[config.mk]
export PLATFORM = ihp-sg13g2
export DESIGN_NAME = ahfp_fixed_2_float_pipe
export DESIGN_NICKNAME = d
export VERILOG_FILES = /design/src/rtl/ahfp_pkg.sv /design/src/rtl/ahfp_lzc32.sv /design/src/rtl/ahfp_fixed_2_float_pipe.sv
export SDC_FILE = /design/constraint.sdc
export NUM_CORES = 1
export LEC_CHECK = 0
export BUFFER_PORTS_ARGS = -buffer_cell sg13g2_buf_4
export CAP_MARGIN = 10
export CORE_ASPECT_RATIO = 0.6
export CORE_MARGIN = 20
export CORE_UTILIZATION = 50
export DETAILED_ROUTE_END_ITERATION = 8
export GPL_ROUTABILITY_DRIVEN = 0
export MAX_ROUTING_LAYER = Metal4
export PLACE_DENSITY_LB_ADDON = 0.25
export SLEW_MARGIN = 20
export SYNTH_ARGS = -nofsm -noshare
export SYNTH_HDL_FRONTEND = slang
export SYNTH_SLANG_ARGS = --single-unit
[constraint.sdc]
create_clock -name clk -period 4.7 [get_ports clk]
set_clock_uncertainty 0.1 [all_clocks]
set_input_delay 1.41 -clock clk [delete_from_list [all_inputs] [get_ports clk]]
set_output_delay 1.41 -clock clk [all_outputs]
set_load 0.03 [all_outputs]
[src/rtl/ahfp_pkg.sv]
// Shared constants and field layout for the fixed-to-float converter.
//
// Contents:
//   FLT_BIAS, FLT_EXP_W, FLT_MAN_W : IEEE-754 single-precision layout
//   FIX_W                          : width of the fixed-point input word
//   flt_t                          : packed {sign, exp, mant} float word
package ahfp_pkg;

    localparam int FLT_BIAS  = 127;
    localparam int FLT_EXP_W = 8;
    localparam int FLT_MAN_W = 23;
    localparam int FIX_W     = 32;

    typedef struct packed {
        logic                 sign;
        logic [FLT_EXP_W-1:0] exp;
        logic [FLT_MAN_W-1:0] mant;
    } flt_t;

endpackage

[src/rtl/ahfp_lzc32.sv]
// Combinational 32-bit leading-zero counter.
//
// Ports:
//   value : word to inspect
//   count : number of leading zeros, 0..32 (32 when value is zero)
//   zero  : value == 0
module ahfp_lzc32 (
    input  logic [31:0] value,
    output logic [5:0]  count,
    output logic        zero
);

    // Scan from LSB upward so the highest set bit has the final say.
    always_comb begin
        count = 6'd32;
        for (int i = 0; i < 32; i++) begin
            if (value[i]) begin
                count = 6'(31 - i);
            end
        end
    end

    assign zero = (value == 32'h0);

endmodule

[src/rtl/ahfp_fixed_2_float_pipe.sv]
// Signed fixed-point (FRAC_BITS fraction bits) to IEEE-754 single-precision
// converter, three pipeline stages with valid/ready flow control:
//   stage _p0 : sign and magnitude
//   stage _p1 : leading-zero count
//   stage _p2 : normalise, round, pack (drives the outputs)
//
// Ports:
//   clk       : clock, rising edge
//   rst       : asynchronous active-high reset
//   in_valid  : in_data is valid
//   in_ready  : converter accepts in_data this cycle
//   in_data   : two's-complement input, value = in_data / 2^FRAC_BITS
//   out_valid : out_data is valid
//   out_ready : consumer accepts out_data this cycle
//   out_data  : single-precision result
//
// Build option: define AHFP_FIXED2FLOAT_RNE_EN to round to nearest even;
// otherwise the discarded bits are truncated (round toward zero).
module ahfp_fixed_2_float_pipe
    import ahfp_pkg::*;
#(
    parameter int FRAC_BITS = 29
) (
    input  logic        clk,
    input  logic        rst,
    input  logic        in_valid,
    output logic        in_ready,
    input  logic [31:0] in_data,
    output logic        out_valid,
    input  logic        out_ready,
    output logic [31:0] out_data
);

    localparam int EXP_BASE = FLT_BIAS + FIX_W - 1 - FRAC_BITS;
    localparam int EM_W     = FLT_EXP_W + FLT_MAN_W;

`ifdef AHFP_FIXED2FLOAT_RNE_EN
    // Adding one to the joint {exp, mant} field lets a mantissa carry-out
    // bump the exponent for free.
    function automatic logic [EM_W-1:0] round_rne(
        input logic [EM_W-1:0] em,
        input logic            guard,
        input logic            sticky
    );
        if (guard && (sticky || em[0])) begin
            return em + EM_W'(1);
        end
        return em;
    endfunction
`endif

    function automatic flt_t pack_float(
        input logic             sign,
        input logic [FIX_W-1:0] mag,
        input logic [5:0]       lzc,
        input logic             zero
    );
        logic [FIX_W-1:0] norm;
        logic [EM_W-1:0]  em;
        flt_t             f;
        norm = mag << lzc;
        // norm[31] is the hidden one; the mantissa is the next 23 bits.
        em   = {FLT_EXP_W'(EXP_BASE - int'(lzc)), FLT_MAN_W'(norm >> 8)};
`ifdef AHFP_FIXED2FLOAT_RNE_EN
        em   = round_rne(em, norm[7], |norm[6:0]);
`endif
        if (zero) begin
            f = '0;
        end else begin
            f = {sign, em};
        end
        return f;
    endfunction

    logic vld_p0, vld_p1, vld_p2;
    logic ready_p1, ready_p2;

    assign ready_p2 = !vld_p2 || out_ready;
    assign ready_p1 = !vld_p1 || ready_p2;
    assign in_ready = !vld_p0 || ready_p1;

    always_ff @(posedge clk or posedge rst) begin
        if (rst) begin
            vld_p0 <= 1'b0;
            vld_p1 <= 1'b0;
            vld_p2 <= 1'b0;
        end else begin
            if (in_ready) vld_p0 <= in_valid;
            if (ready_p1) vld_p1 <= vld_p0;
            if (ready_p2) vld_p2 <= vld_p1;
        end
    end

    // ---- stage _p0: sign / magnitude ----
    logic signed [FIX_W-1:0] din;
    logic                    sign_p0;
    logic [FIX_W-1:0]        mag_p0;

    assign din = in_data;

    // Negating the most negative word wraps back to 2^31, which read as
    // unsigned is exactly the magnitude required.
    always_ff @(posedge clk) begin
        if (in_valid && in_ready) begin
            sign_p0 <= din[FIX_W-1];
            mag_p0  <= din[FIX_W-1] ? $unsigned(-din) : $unsigned(din);
        end
    end

    // ---- stage _p1: leading-zero count ----
    logic [5:0]       lzc_d;
    logic             zero_d;
    logic             sign_p1;
    logic [FIX_W-1:0] mag_p1;
    logic [5:0]       lzc_p1;
    logic             zero_p1;

    ahfp_lzc32 u_lzc (
        .value (mag_p0),
        .count (lzc_d),
        .zero  (zero_d)
    );

    always_ff @(posedge clk) begin
        if (vld_p0 && ready_p1) begin
            sign_p1 <= sign_p0;
            mag_p1  <= mag_p0;
            lzc_p1  <= lzc_d;
            zero_p1 <= zero_d;
        end
    end

    // ---- stage _p2: normalise / round / pack ----
    flt_t res_p2;

    always_ff @(posedge clk or posedge rst) begin
        if (rst) begin
            res_p2 <= '0;
        end else if (vld_p1 && ready_p2) begin
            res_p2 <= pack_float(sign_p1, mag_p1, lzc_p1, zero_p1);
        end
    end

    assign out_valid = vld_p2;
    assign out_data  = res_p2;

endmodule

# ---- Word-level counts from Yosys, hierarchy flattened
# Index checks and enable logic that the tools add are counted.
dict set report word_totals {
  ramBits 0
  latchBits 0
  reg_bits 108
  romBits 0
  in_bits 36
  n_memories 0
  output_inout_bits 34
}
dict set report op_classes {
  mul 0
  bitwise_logic 0
  n_eq_ne 0
  order_cmp 0
  n_reduce_logical 15
  muxes 33
  add_sub_neg 2
  n_shift 1
  div_mod_pow 0
}
# cell count
set op_table {}
lappend op_table {{$mux 5} 15}
lappend op_table {{$logic_not 32->1} 1}
lappend op_table {{$mux 32} 1}
lappend op_table {{$mux 4} 8}
lappend op_table {{$neg 32->32} 1}
lappend op_table {{$shl 32x6->31} 1}
lappend op_table {{$mux 31} 1}
lappend op_table {{$reduce_or 31->1} 1}
lappend op_table {{$reduce_or 16->1} 1}
lappend op_table {{$mux 3} 4}
lappend op_table {{$reduce_or 8->1} 1}
lappend op_table {{$sub 8x6->8 const A} 1}
lappend op_table {{$mux 6} 1}
lappend op_table {{$mux 2} 2}
lappend op_table {{$reduce_or 4->1} 1}
lappend op_table {{$logic_and 1x1->1} 3}
lappend op_table {{$logic_not 1->1} 3}
lappend op_table {{$logic_or 1x1->1} 3}
lappend op_table {{$reduce_or 2->1} 1}
lappend op_table {{$mux 1} 1}

# ---- Longest topological paths before layout
dict set report depth {
  word_depth 31
  mapped_depth 8
  mapped_depth_nobuf 6
}

# ---- By module
# From an unflattened synthesis, not the netlist that was laid out.
dict set report unflattened {
  hier_cells 751
  hier_area_um2 12838.0
}
# mod area_per_inst_um2 cells_each instances
set by_module_without_submodules {}
lappend by_module_without_submodules {ahfp_fixed_2_float_pipe 12148.5 675 1}
lappend by_module_without_submodules {ahfp_lzc32 689.5 76 1}

# ---- Worst setup path after synthesis
# OpenSTA, ideal clock, no wires.
dict set report synth_timing {
  kind {input -> output}
  start {in out_ready}
  end {out in_ready}
  path_buffers 0
  path_slack_ns 1.416
  required_time_ns 3.190
  stages 2
  arrival_time_ns 1.774
  path_cell_list {nor2b_1 > nand3_1}
}
dict set report synth_via {
  elab_chain_len 3
}
# item line
set synth_lines {}
lappend synth_lines {{start, declared} ahfp_fixed_2_float_pipe.sv:30} ;# input logic out_ready,
lappend synth_lines {{$logic_or 1x1->1} ahfp_fixed_2_float_pipe.sv:78} ;# assign ready_p2 = !vld_p2 || out_ready;
lappend synth_lines {{$logic_or 1x1->1} ahfp_fixed_2_float_pipe.sv:79} ;# assign ready_p1 = !vld_p1 || ready_p2;
lappend synth_lines {{$logic_or 1x1->1} ahfp_fixed_2_float_pipe.sv:80} ;# assign in_ready = !vld_p0 || ready_p1;
lappend synth_lines {{end, declared} ahfp_fixed_2_float_pipe.sv:27} ;# output logic in_ready,
# Every way passes these cells.

# ---- Worst setup path after layout
# Same ends and word-level chain as after synthesis.

==> results.toml <==
[detailed_routing]
post_drt_wl_per_cell_um = 27.4
antenna_left = 0
drc = 0
detail_route.wirelength_um = 22800
dr_total_vias = 5168
dr.first_iter.drc_count = 396
post_drt_via_cell_ratio = 6.23
first_pass_iters = 4

[layout]
area_growth_syn_to_layout_pct = 20.2
most-common-layout-cells = "107 x sg13g2_dfrbpq_1, 85 x sg13g2_mux2_1, 78 x sg13g2_nand2_1"
diodes_inserted = 0
final_common_cell = "sg13g2_dfrbpq_1"
seqCellArea_um2 = 5240
layout.nets = 863
layout-drive-gt1-share = 0.108
n_fill_cell = 1092
multi_input_comb_area_um2 = 5770
fin_cells = 830

[logic_synthesis]
synth.yosys.seq_area_share = 0.457
postSynthAreaPerCell_um2 = 17.3
postSynthRegisterBits = 107
synthesis.area_um2 = 11500
synth_top_area_share = 0.457
synthesis.yosys.warnings = 1
synthCells = 663
synth_cell_type_count = 33
synth_top_cell_by_area = "sg13g2_dfrbpq_1"
synth.area.top_cells = "sg13g2_dfrbpq_1 46%, sg13g2_mux2_1 13%, sg13g2_o21ai_1 5.9%"

[clock_network]
cts.sinks = 107
cts_buffer_depth = 2
clk-insertion-delay-late_ns = 0.30
post_cts.repair.setup_buffers = 0
post_cts_resize_count = 0
cts_max_level = 4
cts_hold_buf = 0
clock_buffers_created_by_tritoncts = 17
clock_transition_at_path_regs_ns = 0.03
cts_root_buffer = "sg13g2_buf_8"
cts_tree = "built"

[global_route]
global_route.overflow_total = 0
grt_pass1_wl_um = 36400
number_of_global_route_vias_before_repair = 5597
grt_max_degree = 17
global_routing_usage_summed_across_all_routing_layers = 0.116
grt_antenna_before_repair = 0

[sta]
max_slew.worst_pin.slew_ns = 0.703
unrepaired_setup_endpoints_after_global_routing = "false"
slew-limit-headroom = 0.720
maxSlewViolCount = 0
setup_viol_count_final = 0
post-route-min-period_ns = 3.38
maxClockFrequency_mhz = 296
fanout_violations = 1
min_period_over_period = 0.720
timing.setup.tns_ns = 0
report.final.hold_viol_count = 0

[pwr]
share_seq_of_total_power = 0.476
share_clk_of_total_power = 0.219
power.switching_uw = 959
power_density_nw_per_um2 = 258
pwr-share-comb = 0.305
p_leak_uw = 0.619
intPower_uw = 2610
total_power_uw = 3570
power_switching_share = 0.269
ir_worst_vdd_mv = 6.08

[placed_design]
place.detailed.instances = 808
dp_hpwl_um = 18200
port-buffer-count = 69

[critical_path]
critPathSlowestCell = "sg13g2_nand3_1"
timing.critical_path.required_ns = 3.19
crit_fanout = 4
worst_setup_path_end_kind = "output pin"
worst-setup-path-type = "primary input to output pin"
cp.arrival_ns = 1.87
critPathBufInv = 2
register_to_register_setup_slack_ns = 2.84
crit_top_cell = "sg13g2_buf_4"
critical_path.top_delay_family = "simple AND/OR/NAND/NOR gates"
cells_along_the_critical_path = "buf_4, nor2b_1, nand3_1, buf_4"
critical-path-max-stage-delay_ns = 0.17
crit_path_start_kind = "primary input"

[floorplanning]
fp-row-count = 30
fp.dieW_um = 236
ios = 70
floorplan.initialDensity = 0.518
design.die.area_um2 = 37100
tapcell.inserted = 0
coreArea_um2 = 22200
dieHeight_um = 157

[status]
violations = "fanout limit"
status = "finished, violations left"

[worst_hold_path]
hold_path_class = "register to register"

[job]
max_cap_viol_count = 0
[cell usage after synthesis]
cell             count
sg13g2_mux4_1       12
sg13g2_buf_2         1
sg13g2_tiehi         1
sg13g2_nor3_1       16
sg13g2_buf_4         1
sg13g2_nand4_1       6
sg13g2_or4_1         3
sg13g2_nand3_1      14
sg13g2_o21ai_1      75
sg13g2_a22oi_1      34
sg13g2_and2_1        6
sg13g2_nand3b_1      1
sg13g2_xnor2_1       6
sg13g2_a221oi_1      7
sg13g2_nor4_2        1
sg13g2_and3_1        1
sg13g2_or2_2         1
sg13g2_or3_1         6
sg13g2_a21o_1        6
sg13g2_nor4_1       18
sg13g2_xor2_1       26
sg13g2_nor2b_1      12
sg13g2_mux2_2        1
sg13g2_nand2_1      78
sg13g2_dfrbpq_1    107
sg13g2_nor2_1       29
sg13g2_nand2b_1     14
sg13g2_nor3_2        1
sg13g2_mux2_1       85
sg13g2_buf_1        45
sg13g2_a21oi_1      20
sg13g2_inv_1        20
sg13g2_or2_1         9
[power groups by stage]
| stage | Clock (uW) | Sequential, uW | Combinational (uW) |
|---|---|---|---|
| after CTS | 792 | 1700 | 1080 |
| after global placement | 0 | 1700 | 1050 |
| after global routing | 821 | 1720 | 1170 |
| after floorplan | 0 | 1760 | 665 |
| after detailed placement | 0 | 1710 | 1080 |
| final | 782 | 1700 | 1090 |
[through the flow]
step / utilization / hold slack [ns] / setup WS (ns) / instance area, um2
final: 0.623 / 0.187 / 1.32 / 13800
after global routing: 0.623 / 0.209 / 1.27 / 13800
after CTS: 0.623 / 0.191 / 1.31 / 13800
after detailed placement: 0.588 / 0.182 / 1.31 / 13000
after global placement: 0.588 / 0.177 / 1.34 / 13000
after floorplan: - / 0.166 / 1.42 / 12000
[cells by family after synthesis]
family	share of synthesized area
other	0.000632
AO/OA/AOI/OAI	0.123
multiplexers	0.176
flip-flops	0.457
AND/OR/NAND/NOR	0.163
XOR/XNOR	0.0405
buffers and inverters	0.0400
[flip-flops by register name, summed over array words and instances (netlist names), 6 cells and up]
name      count
lzc_p1        6
mag_p0       32
mag_p1       31
out_data     32
[worst min-delay path: stages, from the launching register on]
cell and delay, ns:
sg13g2_dfrbpq_1 0.18, sg13g2_nand2_1 0.04, sg13g2_nand2_1 0.04
[worst paths after layout]
check                      cells past startpoint   startpoint     endpoint
max in group asynchronous                      4          rst       vld_p1
min in group asynchronous                      2          rst  out_data[9]
hold reg to reg                                2  out_data[7]  out_data[7]
setup / recovery                               4    out_ready     in_ready
hold / removal                                 2  out_data[7]  out_data[7]
setup reg to reg                               8    out_valid    mag_p1[2]
[area by class of cell]
cell class              count  share of cell area
multi-input cells         488               0.418
flip-flops and latches    107               0.380
repair buffers            121              0.0999
clock buffers              17              0.0543
tie cells                  72              0.0379
inverters                  20             0.00789
clock inverters             5             0.00197
[layer usage]
| layer | vias up | track usage | routed length (um) |
|---|---|---|---|
| Metal4 | 0 | 0 | 440 |
| Metal1 | 2730 | - | - |
| Metal3 | 91 | 0.139 | 10400 |
| Metal2 | 2347 | 0.203 | 11900 |
| Metal5 | - | - | 0 |
Note: power is estimated with default switching activity, not from simulation.
